## config.mk

```make
export PLATFORM = asap7
export DESIGN_NAME = digit_entry_sequencer_flat
export DESIGN_NICKNAME = d
export VERILOG_FILES = /design/src/rtl/digit_entry_sequencer_if.sv /design/src/rtl/digit_entry_sequencer.sv /design/src/flat_wrapper.sv
export SDC_FILE = /design/constraint.sdc
export NUM_CORES = 1
export LEC_CHECK = 0
export ABC_CLOCK_PERIOD_IN_PS = 419
export BUFFER_PORTS_ARGS = -buffer_cell BUFx3_ASAP7_75t_R
export CORE_MARGIN = 0.75
export CORE_UTILIZATION = 55
export CORNER = BC
export DETAILED_ROUTE_END_ITERATION = 10
export GPL_ROUTABILITY_DRIVEN = 0
export PLACE_DENSITY_LB_ADDON = 0.1
export RECOVER_POWER = 50
export SLEW_MARGIN = 20
export SYNTH_ARGS = -nofsm -noshare
export SYNTH_HDL_FRONTEND = slang
export SYNTH_SLANG_ARGS = --single-unit
```

## constraint.sdc

```tcl
# times in ps, capacitances in fF
create_clock -name clk -period 419 [get_ports clk]
set_clock_uncertainty 10 [all_clocks]
set_input_delay 125.7 -clock clk [delete_from_list [all_inputs] [get_ports clk]]
set_output_delay 125.7 -clock clk [all_outputs]
set_load 1 [all_outputs]
```

## src/rtl/digit_entry_sequencer_if.sv

```systemverilog
// digit_entry_sequencer_if
// Bundles the key-entry side of the digit sequencer.
//   keys    : raw asynchronous key lines, bit k = key k
//   clear   : synchronous request to discard a partial entry
//   digit   : one-hot replayed digit during a burst, else zero
//   burst   : high on each replay cycle
//   count   : number of digits currently held
//   timeout : one-cycle pulse when a partial entry expires
// master drives keys/clear (stimulus side); slave is the sequencer.
interface digit_entry_sequencer_if #(
  parameter int DIGITS = 3
);
  localparam int CW = $clog2(DIGITS + 1);

  logic [9:0]    keys;
  logic          clear;
  logic [9:0]    digit;
  logic          burst;
  logic [CW-1:0] count;
  logic          timeout;

  modport master (output keys, clear, input digit, burst, count, timeout);
  modport slave  (input keys, clear, output digit, burst, count, timeout);
endinterface

```

## src/rtl/digit_entry_sequencer.sv

```systemverilog
// digit_entry_sequencer
// Conditions ten raw key lines (2-flop synchroniser + stability debounce),
// collects DIGITS one-hot key presses into a buffer, then replays the buffer
// on DIGITS consecutive cycles for the combination lock's digit input.
// Ports:
//   clk : rising-edge clock
//   rst : asynchronous active-low reset
//   bus : digit_entry_sequencer_if.slave (keys, clear in; digit, burst,
//         count, timeout out)
module digit_entry_sequencer #(
  parameter int DEBOUNCE_CYCLES = 4,
  parameter int TIMEOUT_CYCLES  = 1000,
  parameter int DIGITS          = 3
) (
  input logic                    clk,
  input logic                    rst,
  digit_entry_sequencer_if.slave bus
);

  localparam int CW = $clog2(DIGITS + 1);
  localparam int SW = $clog2(DEBOUNCE_CYCLES + 1);
  localparam int TW = $clog2(TIMEOUT_CYCLES);
  localparam logic [CW-1:0] CNT_LAST  = CW'(DIGITS - 1);
  localparam logic [SW-1:0] STAB_LAST = SW'(DEBOUNCE_CYCLES - 1);
  localparam logic [TW-1:0] TMO_LAST  = TW'(TIMEOUT_CYCLES - 1);

  typedef enum logic {COLLECT, BURST} state_t;

  function automatic logic is_one_hot(input logic [9:0] v);
    return (v != 10'd0) && ((v & (v - 10'd1)) == 10'd0);
  endfunction

  state_t                  state, state_next;
  logic [9:0]              sync_p0, sync_p1, ks_p2;
  logic [SW-1:0]           stab;
  logic [9:0]              kd, kd_last;
  logic [CW-1:0]           count;
  logic [CW-1:0]           idx;
  logic [TW-1:0]           tmo_cnt;
  logic [DIGITS-1:0][9:0]  store;
  logic                    timeout;
  logic                    press;
  logic                    store_en, wipe, expire;
  logic [9:0]              digit_c;

  // Stage p0/p1: synchroniser; p2: previous ks for the stability compare.
  always_ff @(posedge clk or negedge rst) begin
    if (!rst) begin
      sync_p0 <= '0;
      sync_p1 <= '0;
      ks_p2   <= '0;
      stab    <= '0;
      kd      <= '0;
      kd_last <= '0;
    end else begin
      sync_p0 <= bus.keys;
      sync_p1 <= sync_p0;
      ks_p2   <= sync_p1;
      kd_last <= kd;
      if (sync_p1 != ks_p2)
        stab <= '0;
      else if (stab == STAB_LAST)
        kd <= sync_p1;
      else
        stab <= stab + SW'(1);
    end
  end

  // A press is only an edge out of all-zero into exactly one key; a multi-key
  // vector or a change between non-zero vectors never qualifies, which is
  // what enforces release-before-next-press and blocks auto-repeat.
  assign press = (kd_last == 10'd0) && is_one_hot(kd);

  always_comb begin
    state_next = state;
    store_en   = 1'b0;
    wipe       = 1'b0;
    expire     = 1'b0;
    case (state)
      COLLECT: begin
        if (bus.clear) begin
          wipe = 1'b1;
        end else if (press) begin
          store_en = 1'b1;
          if (count == CNT_LAST)
            state_next = BURST;
        end else if (count != '0 && tmo_cnt == TMO_LAST) begin
          wipe   = 1'b1;
          expire = 1'b1;
        end
      end
      BURST: begin
        if (idx == CNT_LAST) begin
          wipe       = 1'b1;
          state_next = COLLECT;
        end
      end
      default: state_next = COLLECT;
    endcase
  end

  always_ff @(posedge clk or negedge rst) begin
    if (!rst) begin
      state   <= COLLECT;
      count   <= '0;
      idx     <= '0;
      tmo_cnt <= '0;
      store   <= '0;
      timeout <= 1'b0;
    end else begin
      state   <= state_next;
      timeout <= expire;
      if (wipe) begin
        count   <= '0;
        store   <= '0;
        tmo_cnt <= '0;
      end else if (store_en) begin
        for (int i = 0; i < DIGITS; i++)
          if (count == CW'(i)) store[i] <= kd;
        count   <= count + CW'(1);
        tmo_cnt <= '0;
      end else if (state == COLLECT && count != '0) begin
        tmo_cnt <= tmo_cnt + TW'(1);
      end
      if (state == BURST && idx != CNT_LAST)
        idx <= idx + CW'(1);
      else
        idx <= '0;
    end
  end

  always_comb begin
    digit_c = '0;
    if (state == BURST)
      for (int i = 0; i < DIGITS; i++)
        if (idx == CW'(i)) digit_c = store[i];
  end

  assign bus.digit   = digit_c;
  assign bus.burst   = (state == BURST);
  assign bus.count   = count;
  assign bus.timeout = timeout;

endmodule

```

## src/flat_wrapper.sv

```systemverilog
// flat-port wrapper written by rule: the top's interface ports become plain ports
module digit_entry_sequencer_flat 
#(
  parameter int DEBOUNCE_CYCLES = 4,
  parameter int TIMEOUT_CYCLES  = 1000,
  parameter int DIGITS          = 3
)
  (clk, rst, bus_keys, bus_clear, bus_digit, bus_burst, bus_count, bus_timeout);
  digit_entry_sequencer_if #(.DIGITS(DIGITS)) bus_i ();
  input logic clk;
  input logic rst;
  input wire logic [$bits(bus_i.keys)-1:0] bus_keys;
  input wire logic [$bits(bus_i.clear)-1:0] bus_clear;
  output wire logic [$bits(bus_i.digit)-1:0] bus_digit;
  output wire logic [$bits(bus_i.burst)-1:0] bus_burst;
  output wire logic [$bits(bus_i.count)-1:0] bus_count;
  output wire logic [$bits(bus_i.timeout)-1:0] bus_timeout;
  assign bus_i.keys = bus_keys;
  assign bus_i.clear = bus_clear;
  assign bus_digit = bus_i.digit;
  assign bus_burst = bus_i.burst;
  assign bus_count = bus_i.count;
  assign bus_timeout = bus_i.timeout;
  digit_entry_sequencer #(.DEBOUNCE_CYCLES(DEBOUNCE_CYCLES), .TIMEOUT_CYCLES(TIMEOUT_CYCLES), .DIGITS(DIGITS)) u_core (.clk(clk), .rst(rst), .bus(bus_i));
endmodule
```

## asap7_excerpts/config.mk

```make
# Excerpt of asap7/config.mk
# A value set with ?= is a default, which the design's own settings replace.
export DONT_USE_CELLS          = *x1p*_ASAP7* *xp*_ASAP7*
export DONT_USE_CELLS          += SDF* ICG*
export MIN_ROUTING_LAYER       ?= M2
export MIN_CLK_ROUTING_LAYER   ?= M4
export MAX_ROUTING_LAYER       ?= M7
```

## asap7_excerpts/tech.lef

```lef
# Excerpt of asap7/lef/asap7_tech_1x_201209.lef
LAYER M2
  TYPE ROUTING ;
  DIRECTION HORIZONTAL ;
  WIDTH 0.018 ;
  PITCH 0.045 0.036 ;
END M2
LAYER M3
  TYPE ROUTING ;
  DIRECTION VERTICAL ;
  PITCH 0.036 ;
  WIDTH 0.018 ;
END M3
LAYER M4
  TYPE ROUTING ;
  DIRECTION HORIZONTAL ;
  PITCH 0.048 ;
  WIDTH 0.024 ;
END M4
LAYER M5
  TYPE ROUTING ;
  DIRECTION VERTICAL ;
  PITCH 0.048 ;
  WIDTH 0.024 ;
END M5
LAYER M6
  TYPE ROUTING ;
  DIRECTION HORIZONTAL ;
  PITCH 0.064 ;
  WIDTH 0.032 ;
END M6
LAYER M7
  TYPE ROUTING ;
  DIRECTION VERTICAL ;
  PITCH 0.064 ;
  WIDTH 0.032 ;
  TYPE ROUTING ;
  DIRECTION VERTICAL ;
END M7
# Excerpt of asap7/lef/asap7sc7p5t_28_R_1x_220121a.lef
SITE asap7sc7p5t
  CLASS CORE ;
  SIZE 0.054 BY 0.270 ;
END asap7sc7p5t
```

## asap7_excerpts/setRC.tcl

```tcl
# Excerpt of asap7/setRC.tcl
# kohm/um and fF/um, for estimates until the routed wires are extracted.
set_layer_rc -layer M2 -resistance 4.62311E-02 -capacitance 1.84542E-01
set_layer_rc -layer M3 -resistance 3.63251E-02 -capacitance 1.53955E-01
set_layer_rc -layer M4 -resistance 2.03083E-02 -capacitance 1.89434E-01
set_layer_rc -layer M5 -resistance 1.93005E-02 -capacitance 1.71593E-01
set_layer_rc -layer M6 -resistance 1.18619E-02 -capacitance 1.76146E-01
set_layer_rc -layer M7 -resistance 1.25311E-02 -capacitance 1.47030E-01
set_wire_rc -signal -resistance 3.23151E-02 -capacitance 1.73323E-01
set_wire_rc -clock -resistance 5.13971E-02 -capacitance 1.44549E-01
```

## asap7_excerpts/cells.lib

```liberty
/* Excerpt of the cell library that the flow read, with its values unchanged. Cells: for some kinds
   of gate, the type with the most total area after synthesis (run 1). It also covers part of the
   worst setup path after synthesis (run 1). Delay tables are given for some arcs of that path.
   Units and nominal conditions, the same in each file, are given once. Other cells, attributes and
   tables are omitted. */
/* asap7/lib/NLDM/asap7sc7p5t_INVBUF_RVT_FF_nldm_220122.lib.gz */
library (asap7sc7p5t_INVBUF_RVT_FF_nldm_211120) {
  delay_model : table_lookup;
  capacitive_load_unit (1,ff);
  leakage_power_unit : "1pW";
  time_unit : "1ps";
  voltage_unit : "1V";
  nom_temperature : 0;
  nom_voltage : 0.77;
  operating_conditions (PVT_0P77V_0C) {
    process : 1;
    temperature : 0;
    voltage : 0.77;
  }
  lu_table_template (delay_template_7x7_x1) {
    variable_1 : input_net_transition;
    variable_2 : total_output_net_capacitance;
  }
  cell (BUFx2_ASAP7_75t_R) {
    area : 0.0729;
    pin (Y) {
      direction : output;
      function : "A";
      timing () {
        related_pin : "A";
        timing_sense : positive_unate;
        timing_type : combinational;
        cell_fall (delay_template_7x7_x1) {
          index_1 ("5, 10, 20, 40, 80, 160, 320");
          index_2 ("1.44, 2.88, 5.76, 11.52, 23.04, 46.08, 92.16");
          values ( \
            "13.3951, 15.6055, 19.421, 26.363, 39.8217, 66.6058, 120.096", \
            "15.033, 17.2451, 21.0313, 27.9712, 41.4448, 68.2199, 121.71", \
            "18.1586, 20.3794, 24.1683, 31.066, 44.5322, 71.325, 124.821", \
            "22.9131, 25.2633, 29.1814, 36.1697, 49.6531, 76.4239, 129.922", \
            "29.5341, 32.0679, 36.0939, 43.2757, 56.7233, 83.4518, 136.725", \
            "38.7051, 41.5085, 45.8997, 53.2235, 66.7106, 93.3994, 146.873", \
            "51.8613, 55.0698, 59.9474, 67.7138, 81.4166, 108.192, 161.789" \
          );
        }
      }
    }
    pin (A) {
      direction : input;
      capacitance : 0.577042;
      rise_capacitance : 0.577042;
      fall_capacitance : 0.576706;
    }
  }
  cell (INVx1_ASAP7_75t_R) {
    area : 0.04374;
    leakage_power () {
      value : 32.6162;
    }
    pin (Y) {
      direction : output;
      function : "!A";
    }
    pin (A) {
      direction : input;
      capacitance : 0.683716;
      rise_capacitance : 0.683678;
      fall_capacitance : 0.683716;
    }
  }
}
/* asap7/lib/NLDM/asap7sc7p5t_OA_RVT_FF_nldm_211120.lib.gz */
library (asap7sc7p5t_OA_RVT_FF_nldm_211120) {
  lu_table_template (delay_template_7x7_x1) {
    variable_1 : input_net_transition;
    variable_2 : total_output_net_capacitance;
  }
  cell (OA211x2_ASAP7_75t_R) {
    area : 0.11664;
    leakage_power () {
      value : 109.87;
    }
    pin (Y) {
      direction : output;
      function : "(A1 * B * C) + (A2 * B * C)";
    }
    pin (A1) {
      direction : input;
      capacitance : 0.541166;
      rise_capacitance : 0.536639;
      fall_capacitance : 0.541166;
    }
    pin (A2) {
      direction : input;
      capacitance : 0.570419;
      rise_capacitance : 0.570067;
      fall_capacitance : 0.570419;
    }
    pin (B) {
      direction : input;
      capacitance : 0.437017;
      rise_capacitance : 0.437017;
      fall_capacitance : 0.430291;
    }
    pin (C) {
      direction : input;
      capacitance : 0.447261;
      rise_capacitance : 0.447261;
      fall_capacitance : 0.439142;
    }
  }
  cell (OA21x2_ASAP7_75t_R) {
    area : 0.10206;
    pin (Y) {
      direction : output;
      function : "(A1 * B) + (A2 * B)";
      timing () {
        related_pin : "A1";
        timing_sense : positive_unate;
        timing_type : combinational;
        cell_fall (delay_template_7x7_x1) {
          index_1 ("5, 10, 20, 40, 80, 160, 320");
          index_2 ("1.44, 2.88, 5.76, 11.52, 23.04, 46.08, 92.16");
          values ( \
            "16.9888, 19.4744, 23.5925, 30.8285, 44.4644, 71.2803, 124.764", \
            "18.0556, 20.5361, 24.6566, 31.9028, 45.534, 72.3642, 125.871", \
            "20.2547, 22.7275, 26.8179, 34.0033, 47.6281, 74.5127, 127.923", \
            "23.7309, 26.284, 30.5035, 37.8566, 51.5199, 78.3427, 131.831", \
            "29.0106, 31.7012, 36.047, 43.5237, 57.2979, 84.1206, 137.581", \
            "36.7434, 39.6477, 44.2654, 51.9074, 65.7758, 92.7177, 146.326", \
            "48.0763, 51.3305, 56.2412, 64.256, 78.4745, 105.434, 158.912" \
          );
        }
      }
    }
    pin (A1) {
      direction : input;
      capacitance : 0.618357;
      rise_capacitance : 0.61012;
      fall_capacitance : 0.618357;
    }
    pin (A2) {
      direction : input;
      capacitance : 0.64849;
      rise_capacitance : 0.64849;
      fall_capacitance : 0.648421;
    }
    pin (B) {
      direction : input;
      capacitance : 0.636321;
      rise_capacitance : 0.636321;
      fall_capacitance : 0.629252;
    }
  }
}
/* asap7/lib/NLDM/asap7sc7p5t_SIMPLE_RVT_FF_nldm_211120.lib.gz */
library (asap7sc7p5t_SIMPLE_RVT_FF_nldm_250407) {
  cell (NAND2x1_ASAP7_75t_R) {
    area : 0.08748;
    cell_leakage_power : 73.0228;
    leakage_power () {
      value : 73.0228;
    }
    pin (Y) {
      direction : output;
      function : "(!A) + (!B)";
    }
    pin (A) {
      direction : input;
      capacitance : 1.07898;
      rise_capacitance : 1.07898;
      fall_capacitance : 1.04531;
    }
    pin (B) {
      direction : input;
      capacitance : 1.08055;
      rise_capacitance : 1.07894;
      fall_capacitance : 1.08055;
    }
  }
}
/* asap7/lib/NLDM/asap7sc7p5t_SEQ_RVT_FF_nldm_220123.lib */
library (asap7sc7p5t_SEQ_RVT_FF_nldm_220123) {
  cell (DFFASRHQNx1_ASAP7_75t_R) {
    area : 0.37908;
    leakage_power () {
      value : 190.671;
    }
    pin (QN) {
      direction : output;
      function : "IQN";
    }
    pin (CLK) {
      direction : input;
      capacitance : 0.503152;
      rise_capacitance : 0.503152;
      fall_capacitance : 0.502958;
    }
    pin (D) {
      direction : input;
      capacitance : 0.623429;
      rise_capacitance : 0.623429;
      fall_capacitance : 0.620511;
    }
    pin (RESETN) {
      direction : input;
      capacitance : 0.802909;
      rise_capacitance : 0.802909;
      fall_capacitance : 0.800303;
    }
    pin (SETN) {
      direction : input;
      capacitance : 1.16446;
      rise_capacitance : 1.16211;
      fall_capacitance : 1.16446;
    }
    ff (IQN,IQNN) {
      clear : "!SETN";
      clocked_on : "CLK";
      next_state : "!D";
      preset : "!RESETN";
    }
  }
}
```

# After elaboration in Yosys (flattened, before gate mapping)
# Index checks and enable logic that the tools add are counted.
# Widths: inputs -> output; s select.
# classes
n_addsub	5
eq_ne	9
muxes	32
n_bitwise	3
n_reduce_logical	20
# ops
operator	n
$mux 10	10
$mux 30	2
$logic_not 10->1	2
$mux 1	13
$add 10x1->10 const B	1
$and 10x10->10	1
$eq 10x10->1 const B	1
$ne 10x10->1	1
$reduce_bool 10->1	1
$reduce_bool 2->1	5
$sub 10x1->10 const B	1
$reduce_and 2->1	4
$mux 2	3
$mux 3	2
$logic_and 1x1->1	5
$add 2x1->2 const B	2
$eq 2x1->1 const B	2
$eq 2x2->1 const B	2
$logic_not 2->1	2
$pmux 1 s2	2
$add 3x1->3 const B	1
$eq 3x2->1 const B	1
$reduce_bool 3->1	1
$ne 2x1->1 const B	1
other kinds (2)	3
# word_totals
reg_bits	99
input_bits	13
output_inout_bits	14
elab_cells	83

# Logic depth before layout (Yosys ltp)
# Gate-level depths: netlist (run 1).
# logic_depth
depth_word	10
mapped_depth	7
depth_no_buf	6

# Worst setup path before layout (run 1)
# OpenSTA, ideal clock, no wires.
# synth_timing
kind	register to output
start	register u_core.idx[1]
end	output port bus_digit[0]
t_arrival_ps	157.1
setup_slack_ps	126.2
stages_incl_launch_ff	6
cell_sequence	DFFASRHQNx1 -> BUFx2 -> BUFx2 -> NAND2x1 -> NOR2x1 -> OA21x2
# synth_between
elab_chain_cells	5
word_cells_on_any_way	7
# synth_lines
item	line_no	text
start, declared	digit_entry_sequencer.sv:38	logic [CW-1:0] idx;
start signal, assigned	digit_entry_sequencer.sv:126	idx <= idx + CW'(1);
$logic_not 2->1	digit_entry_sequencer.sv:136	if (idx == CW'(i)) digit_c = store[i];
$mux 10 (2 in series)	digit_entry_sequencer.sv:136	
$mux 10 *	digit_entry_sequencer.sv:136	
$mux 10 *	digit_entry_sequencer.sv:134	if (state == BURST)
end, declared	flat_wrapper.sv:14	output wire logic [$bits(bus_i.digit)-1:0] bus_digit;
# Every way passes the cells marked *; elsewhere a longest branch is shown, timed or not.

# Worst setup path in the final report (run 1)
# layout_timing
start	register u_core.idx[0]
end	output port bus_digit[5]
# Same word-level chain as after synthesis.

# Cells and area after synthesis (run 1), for the excerpt's cell types
# synth_cells_by_type
lib_cell	n	area_um2
DFFASRHQNx1	99	37.529
NAND2x1	63	5.511
OA211x2	45	5.249
INVx1	50	2.187
OA21x2	21	2.143
BUFx2	11	0.802
other types (22)	101	11.154
all cells	390	64.575

# Slew, load and delay along the worst setup path after synthesis (run 1)
# OpenSTA, ideal clock, no wires.
# synth_launch
kind	register to output
launch_clock_arrival_ps	0.0
# synth_path_arcs
lib_cell	arc	edge_in_out	in_slew_ps	load_cap_fF	cell_delay_ps	out_arrival_ps
DFFASRHQNx1	CLK -> QN	rise -> fall	0.0	0.58	34.2	34.2
BUFx2	A -> Y	fall -> fall	13.4	6.12	22.5	56.8
BUFx2	A -> Y	fall -> fall	18.2	9.28	27.8	84.6
NAND2x1	B -> Y	fall -> rise	25.8	11.04	41.1	125.6
NOR2x1	B -> Y	rise -> fall	71.1	0.62	12.9	138.5
OA21x2	A1 -> Y	fall -> fall	16.0	1.00	18.6	157.1
# synth_capture
t_arrival_ps	157.1
required_ps	283.3
setup_slack_ps	126.2

==> results of run 1 <==
## kinds of logic after synthesis
logic type	after synthesis
flip-flops	99
other	1
AND/OR/NAND/NOR	133
adder cells (fa/ha/maj)	1
XOR/XNOR	13
AO/OA/AOI/OAI	75
buffers and inverters	68
## power by group
| group | switching (mW) | total, mW | internal, mW |
|---|---|---|---|
| sequential | 0.00356 | 0.226 | 0.222 |
| clock | 0.109 | 0.203 | 0.0939 |
| combinational | 0.0207 | 0.0295 | 0.00869 |
| total | 0.133 | 0.458 | 0.325 |
## synthesized netlist by cell type, types with 2 or more instances
cell type	n	share of area [%]
OA211x2	45	8.1
BUFx6f	3	0.68
NAND2x1	63	8.5
DFFASRHQNx1	99	58
OR2x2	3	0.41
OAI21x1	2	0.36
AOI221x1	2	0.63
OR4x1	2	0.32
NOR2x1	12	1.6
BUFx2	11	1.2
XOR2x2	2	0.50
AND3x1	8	1.1
OR5x1	6	1.1
OA21x2	21	3.3
AO21x2	2	0.32
AND2x2	7	0.95
XNOR2x2	11	2.7
AND4x1	21	3.3
OR3x1	9	1.2
INVx1	50	3.4
BUFx3	4	0.54
## layout make-up
class,instances,area (um2)
Inverter,50,2.19
Tap cell,78,2.27
Multi-Input combinational cell,222,23.2
Clock buffer,14,1.60
Tie cell,99,4.33
Clock inverter,1,0.0729
Timing Repair Buffer,28,2.27
Sequential cell,99,37.5
Fill cell,597,40.2
## registers in the layout, summed over array words and instances, names as in the netlist, 2 cells and up
name and cells:
u_core.sync_p0 10, u_core.store 30, u_core.ks_p2 10, u_core.kd_last 10, u_core.sync_p1 10, u_core.tmo_cnt 10
u_core.kd 10, u_core.stab 3, u_core.idx 2, u_core.bus.count 2
## stage by stage
stage | instances | util [%] | setup WS [ps] | total power [mW] | hold WS (ps)
after global placement | 576 | 63.4 | 88.3 | 0.263 | 21.0
after CTS | 591 | 64.8 | 41.4 | 0.462 | 19.8
after floorplan | 488 | - | 126 | 0.253 | 20.8
after global routing | 591 | 64.6 | 31.7 | 0.473 | 20.6
after detailed placement | 576 | 63.4 | 86.6 | 0.263 | 21.2
final | 591 | 64.6 | 43.8 | 0.458 | 19.5
## critical path, stage by stage, from the launching register on
cell and delay (ps):
DFFASRHQNx1 66, INVx1 25, NAND2x1 50, NOR2x1 16, OA21x2 19, BUFx3 13
## worst max-delay path by stage
stage,start,end,cells after the start,slack (ps)
floorplan,u_core.idx[1],bus_digit[0],5,126
global placement,bus_clear,u_core.store[17],7,88
detailed placement,bus_clear,u_core.store[15],7,87
CTS,u_core.idx[0],bus_digit[5],5,41
global route,u_core.idx[0],bus_digit[8],5,32
finish,u_core.idx[0],bus_digit[5],5,44
## per-layer routing
layer	vias to the layer above	part of all wire, %	GRT usage [%]
M1	1454	-	-
M2	2172	39	19.1
M3	147	52	17.3
M4	21	6.2	1.67
M5	0	2.4	2.55
M6	0	0	0
M7	-	0	0
==> out/metrics.cfg, run 1 <==
[yosys]
netlist_area_um2=64.6
synthSimpleGateAreaFrac_pct=19.2
yosysSeqAreaShare_pct=58.1
ys_seq_elements=99
synthXorXnorAreaFrac_pct=3.23
synth_compound_area_share_pct=13.3
yosys_warnings=1
syn_inst=390
synthFlopType=DFFASRHQNx1
synth_comb_area_leader=simple AND/OR/NAND/NOR gates
synth_area_per_cell_um2=0.166
synthAdderAreaFrac_pct=0.203
synth.distinct_cells=28
async_flop_share_pct=100

[worst_hold_path]
min_to=u_core.sync_p1[3]
hp-class=reg2reg
min_from=u_core.sync_p0[3]
hold-path-cell-count=1

[routing]
totalWireLength_um=968
wl_m3_um=505
firstDrtPassIters=4
vias_per_cell=6.42
ant_nets=0
m2_length_um=379
wl_m4_um=60
post_drt_wl_per_cell_um=1.64
drc_errors=0
first_iter_violations=70
vias=3794

[die]
num_rows=39
die_w_um=12.3
core_area_um2=114
die-area_um2=152
start_util_pct=56.8
fp.dieH_um=12.3
ios=27

[sta]
slew_headroom_pct=37.4
report.final.hold_viol_count=0
fin_crit_sh_pct=89.5
fmax_mhz=2670
tns_ps=0
rsz0062_at_grt=no
worst_slew_pin_slew_ps=200
slew_violations=0
setup_viol=0
period_needed_ps=375

[power_and_ir_drop]
leakage_nw=33.6
peakVddDrop_v=0.00251
power.density_nw_per_um2=6230

[cells_and_area]
drive_gt1_share_pct=26.5
finalNetCount=522
final_cell_mix=DFFASRHQNx1 (99), TIEHIx1 (99), NAND2x1 (63)
diodes=0
area_growth_pct=13.8
stdcell_area_um2=73.5

[setup_path]
r2r-end=u_core.store[25]
cp_max_fo=12
r2r-start=u_core.kd[3]
regToRegSetupSlack_ps=124
rr_worst_depth=6
crit_path_start_kind=flop
cp.required_ps=283
critPathCaptureType=output pin
cp.arrival_ps=239
worst-setup-path-type=reg2out

[clock_tree]
cts_root_buf=BUFx4
cts_resized=0
cts_setup_buffers=0
cts.sinks=99
cts_tree=done
cts_buffer_depth=2
h-tree-depth=3
insertion_delay_ps=49
clkTransAtPathRegs_ps=20
numCtsBuffers=9
ctsHoldBuffers=0

[global_route]
overflow=0
grt_pass1_vias=3623
grt_usage_pct=8.26
grt_max_degree=58
grt_pass1_wl_mm=1.63

[placed_design]
dp_hpwl_um=674
io_buffers=26
dpl-instance-area_um2=72.1

[flow_run]
cap_violations=0

[run_status]
status=finished, final reports clean

Power figures use the tool's default switching activity.
==> inputs of run 2 (changes only) <==
--- a/config.mk
+++ b/config.mk
@@ -5,8 +5,9 @@
 export SDC_FILE = /design/constraint.sdc
 export NUM_CORES = 1
 export LEC_CHECK = 0
-export ABC_CLOCK_PERIOD_IN_PS = 419
+export ABC_CLOCK_PERIOD_IN_PS = 435
 export BUFFER_PORTS_ARGS = -buffer_cell BUFx3_ASAP7_75t_R
+export CORE_ASPECT_RATIO = 1.5
 export CORE_MARGIN = 0.75
 export CORE_UTILIZATION = 55
 export CORNER = BC
==> constraint.sdc (replaced) <==
# times in ps, capacitances in fF
create_clock -name clk -period 435 [get_ports clk]
set_clock_uncertainty 10 [all_clocks]
set_input_delay 130.5 -clock clk [delete_from_list [all_inputs] [get_ports clk]]
set_output_delay 130.5 -clock clk [all_outputs]
set_load 1 [all_outputs]
==> run 2 against run 1 <==
Net effect: critical path depth rose by 1; die area rose by 0.45%; final area rose by 1.8%; worst setup slack improved by 20 ps; flip-flop and latch count did not move; hold slack got worse by 0.70 ps; largest power group unchanged; cell count rose by 3.6%; wire length rose by 3.6%; clock power fell by 2%; sequential share of layout area fell by 0.90 points; total power fell by 3.2%; count of clock-buffer cells in the layout fell by 5.
==> out/metrics.cfg, run 2 (same netlist as run 1, synthesis figures left out) <==
[routing]
first_iter_violations=80
totalWireLength_mm=1.00
vias=3825
vias_per_cell=6.25
post_drt_wl_per_cell_um=1.64
firstDrtPassIters=4
drc_errors=0
ant_nets=0

[clock_tree]
numCtsBuffers=9
cts_buffer_depth=2
cts_resized=0
cts_root_buf=BUFx4
clkTransAtPathRegs_ps=24
ctsHoldBuffers=0
insertion_delay_ps=50
cts_setup_buffers=0
h-tree-depth=3
cts_tree=done
cts.sinks=99

[worst_hold_path]
hp-class=reg2reg
min_from=u_core.sync_p0[2]

[die]
fp.dieH_um=14.8
start_util_pct=56.6
num_rows=48
die-area_um2=153
core_area_um2=114
ios=27
die_w_um=10.3

[sta]
tns_ps=0
slew_headroom_pct=47.0
setup_viol=0
fin_crit_sh_pct=85.2
period_needed_ps=371
slew_violations=0
finalWorstSetupSlack_ps=64.3
report.final.hold_viol_count=0
worst_slew_pin_slew_ps=170
rsz0062_at_grt=no
fmax_mhz=2700

[cells_and_area]
fin_util_pct=65.6
stdcell_area_um2=74.8
final_cell_mix=DFFASRHQNx1 (99), TIEHIx1 (99), NAND2x1 (63)
regMostFlops=u_core.store
area_growth_pct=15.8
final_cells=612
diodes=0
finalNetCount=524
drive_gt1_share_pct=26.9
largest_reg_flops=30

[power_and_ir_drop]
leakage_nw=33.8
power.density_nw_per_um2=5930
peakVddDrop_v=0.00241

[placed_design]
dp_hpwl_um=726
post-place-ws_ps=94.7
dpl-instance-area_um2=73.2
io_buffers=26
dp_cells=596

[run_status]
status=finished, final reports clean

[setup_path]
critPathCaptureType=output pin
r2r-start=u_core.kd[3]
cp.arrival_ps=230
crit_start=u_core.idx[0]
cp.required_ps=295
cp_max_fo=12
worst-setup-path-type=reg2out
crit_path_start_kind=flop

[global_route]
grt_pass1_wl_mm=1.67
grt_usage_pct=8.49
overflow=0
grt_pass1_vias=3676
grt_max_degree=48

[flow_run]
cap_violations=0

-- run 2: cell count changes in the layout (fill, tap and decap cells not counted), sizes merged --
cell	before	now
BUF	42	39
CKINVDC	0	3
INV	51	54
-- run 2: final cells by class --
class | count | area, um2
Inverter | 50 | 2.19
Clock buffer | 9 | 0.919
Clock inverter | 7 | 1.39
Sequential cell | 99 | 37.5
Fill cell | 655 | 39.3
Timing Repair Buffer | 30 | 2.43
Tie cell | 99 | 4.33
Tap cell | 96 | 2.80
Multi-Input combinational cell | 222 | 23.2
-- run 2: per-layer routing --
| metal | part of all wire, % | up-vias | global-route usage (%) | wire length, um |
|---|---|---|---|---|
| M4 | 5.8 | 26 | 1.59 | 58 |
| M3 | 58 | 150 | 19.6 | 578 |
| M5 | 2.4 | 0 | 2.94 | 24 |
| M7 | 0 | - | 0 | 0 |
| M1 | - | 1459 | - | - |
| M6 | 0 | 0 | 0 | 0 |
| M2 | 34 | 2190 | 17.1 | 342 |
-- run 2: final timing paths --
kind / cells past startpoint / slack (ps) / to
setup / recovery: 6 / 64 / bus_digit[6]
hold / removal: 1 / 19 / u_core.sync_p1[2]
setup reg to reg: 6 / 141 / u_core.store[6]
hold reg to reg: 1 / 19 / u_core.sync_p1[2]
max in group asynchronous: 3 / 172 / u_core.ks_p2[2]
min in group asynchronous: 1 / 77 / u_core.idx[0]
-- run 2: where the power goes --
part           switching, mW  internal (mW)  leakage, nW  total [mW]
logic                 0.0200        0.00852         22.1      0.0286
clock network          0.132         0.0657         1.34       0.198
registers            0.00340          0.214         10.4       0.217
-- run 2: worst max-delay path, stage by stage (launching register included) --
cell and delay [ps]:
DFFASRHQNx1 42, BUFx3 20, INVx1 18, NAND2x1 46, NOR2x1 15, OA21x2 19
BUFx3 13
-- run 2: per-stage QoR --
stage	total power, mW	hold slack [ps]
after floorplan	0.243	20.8
after global placement	0.253	20.9
after detailed placement	0.255	21.2
after CTS	0.448	18.6
after global routing	0.457	19.5
final	0.443	18.8
==> inputs of run 3 (changes only) <==
--- a/config.mk
+++ b/config.mk
@@ -5,6 +5,7 @@
 export SDC_FILE = /design/constraint.sdc
 export NUM_CORES = 1
 export LEC_CHECK = 0
+export ABC_AREA = 1
 export ABC_CLOCK_PERIOD_IN_PS = 435
 export BUFFER_PORTS_ARGS = -buffer_cell BUFx3_ASAP7_75t_R
 export CORE_ASPECT_RATIO = 1.5
==> run 3 against run 2 <==
Net effect: critical path depth is 1 lower; critical endpoint is now bus_digit[9]; largest cell class unchanged; highest routed layer unchanged; largest power group unchanged; hold slack better by 2.6 ps; clock power about the same.
==> out/metrics.cfg, run 3 <==
[run_status]
status=finished, final reports clean

[flow_run]
cap_violations=0

[power_and_ir_drop]
power.density_nw_per_um2=5240
finalPower_uw=452
leakage_nw=37.9
peakVddDrop_v=0.00216

[setup_path]
cpPeakStageDelay_ps=52
crit_slowest_cell=DFFASRHQNx1
cp.required_ps=295
critPathCaptureType=output pin
r2r-start=u_core.kd[1]
crit_path_start_kind=flop
regToRegSetupSlack_ps=132
worst-setup-path-type=reg2out
cp.arrival_ps=232
cp_max_fo=15
path_cells=INVx1 -> AND3x1 -> AO32x1 -> AO21x1 -> BUFx3
r2r-end=u_core.store[20]
rr_worst_depth=11

[yosys]
synthFlopType=DFFASRHQNx1
netlist_area_um2=75.6
syn_inst=482
ys_top_cells_by_area=DFFASRHQNx1 (50%), NAND3x1 (14%), NAND2x1 (6.7%), NOR2x1 (6.3%), INVx1 (5.0%)
yosysTopAreaCellShare_pct=49.7
synth_most_common_cell=DFFASRHQNx1
yosysTopAreaCell=DFFASRHQNx1
ys_seq_elements=99
yosys_warnings=1
synth_area_per_cell_um2=0.157
yosysSeqAreaShare_pct=49.7
ys_top_cells_by_count=DFFASRHQNx1 (99), INVx1 (87), NAND3x1 (67), NAND2x1 (58), NOR2x1 (54)
async_flop_share_pct=100
synth.distinct_cells=30

[die]
num_rows=52
fp.dieH_um=15.9
die-area_um2=175
core_area_um2=134
die_w_um=11.1
start_util_pct=56.3
ios=27

[cells_and_area]
area_growth_pct=14.1
drive_gt1_share_pct=14.5
seq_area_um2=37.5
regMostFlops=u_core.store
fin_util_pct=64.2
diodes=0
multi_input_area_um2=32.6
largest_reg_flops=30
final_cell_mix=DFFASRHQNx1 (99), TIEHIx1 (99), INVx1 (88)
finalNetCount=621
fillers=764

[routing]
vias_per_cell=5.89
wl_m3_um=643
drc_errors=0
wl_m4_um=63
firstDrtPassIters=6
ant_nets=0
first_iter_violations=101
m2_length_um=380
totalWireLength_mm=1.11
routed.top_layer=M5
post_drt_wl_per_cell_um=1.54
vias=4220

[sta]
report.final.hold_viol_count=0
setup_viol=0
fmax_mhz=2690
period_needed_ps=372
rsz0062_at_grt=no
slew_violations=0
worst_slew_pin_slew_ps=226
tns_ps=0
fin_crit_sh_pct=85.6
slew_headroom_pct=29.5

[global_route]
grt_pass1_wl_mm=1.88
overflow=0
grt_usage_pct=8.34
grt_max_degree=65
grt_pass1_vias=4074

[clock_tree]
cts.sinks=99
cts_buffer_depth=2
cts_resized=0
ctsHoldBuffers=0
numCtsBuffers=9
insertion_delay_ps=50
clkTransAtPathRegs_ps=23
cts_root_buf=BUFx4
cts_setup_buffers=0
cts_tree=done
h-tree-depth=3

[placed_design]
dp_hpwl_um=835
io_buffers=26

[worst_hold_path]
min_to=u_core.sync_p1[6]
min_from=u_core.sync_p0[6]
hp-class=reg2reg
hold-path-cell-count=1

[run 3: kinds of logic after synthesis]
family                    Yosys count  synth area share, %
DFF                                99                 49.7
xor gates and xnor gates           17                 3.61
other                               1               0.0579
AOI/OAI and AO/OA                  43                 6.27
and+or+nand+nor                   221                 33.3
buffers and inverters             101                 7.10
[run 3: through the flow]
| stage | std cells | cell area (um2) | hold slack, ps | worst slack, ps |
|---|---|---|---|---|
| 3_5_place_dp | 701 | 84.1 | 21.5 | 106 |
| 2_1_floorplan | 580 | 79.8 | 20.8 | 157 |
| 4_1_cts | 717 | 86.4 | 21.6 | 61.0 |
| 3_3_place_gp | 701 | 84.1 | 21.1 | 111 |
| 5_1_grt | 717 | 86.2 | 22.5 | 51.7 |
| 6_report | 717 | 86.2 | 21.4 | 62.6 |
[run 3: worst max-delay path: cells and delay by family, from the launching register on]
family / cells / cell delay (ps)
buffers and inverters: 2 / 54
flip-flops: 1 / 52
AND/OR/NAND/NOR: 1 / 38
AO/OA/AOI/OAI: 2 / 33
[run 3: how the worst max path moves through the flow]
stage,startpoint,to,slack [ps]
finish,u_core.bus.burst,bus_digit[9],63
global route,u_core.bus.burst,bus_digit[9],52
CTS,u_core.bus.burst,bus_digit[9],61
floorplan,bus_clear,u_core.store[16],157
global placement,bus_clear,u_core.store[23],111
detailed placement,bus_clear,u_core.store[23],106
[run 3: final cells by class]
class / count / area share (%)
inverter: 88 / 4.47
timing repair buffer: 30 / 2.91
clock buffer: 9 / 1.07
tap: 104 / 3.52
tie: 99 / 5.02
clock inverter: 7 / 1.62
multi-input combinational: 281 / 37.8
sequential: 99 / 43.5
[run 3: layer usage]
| metal | vias to the layer above | track usage, % |
|---|---|---|
| M7 | - | 0 |
| M6 | 0 | 0 |
| M3 | 136 | 19.6 |
| M2 | 2408 | 16.9 |
| M5 | 0 | 2.20 |
| M4 | 21 | 1.63 |
| M1 | 1655 | - |
[run 3: where the power goes]
group | switching, mW | total [mW] | leakage (nW) | internal, mW
Combinational | 0.0266 | 0.0354 | 26.2 | 0.00879
Clock | 0.133 | 0.199 | 1.35 | 0.0661
Sequential | 0.00350 | 0.217 | 10.4 | 0.214
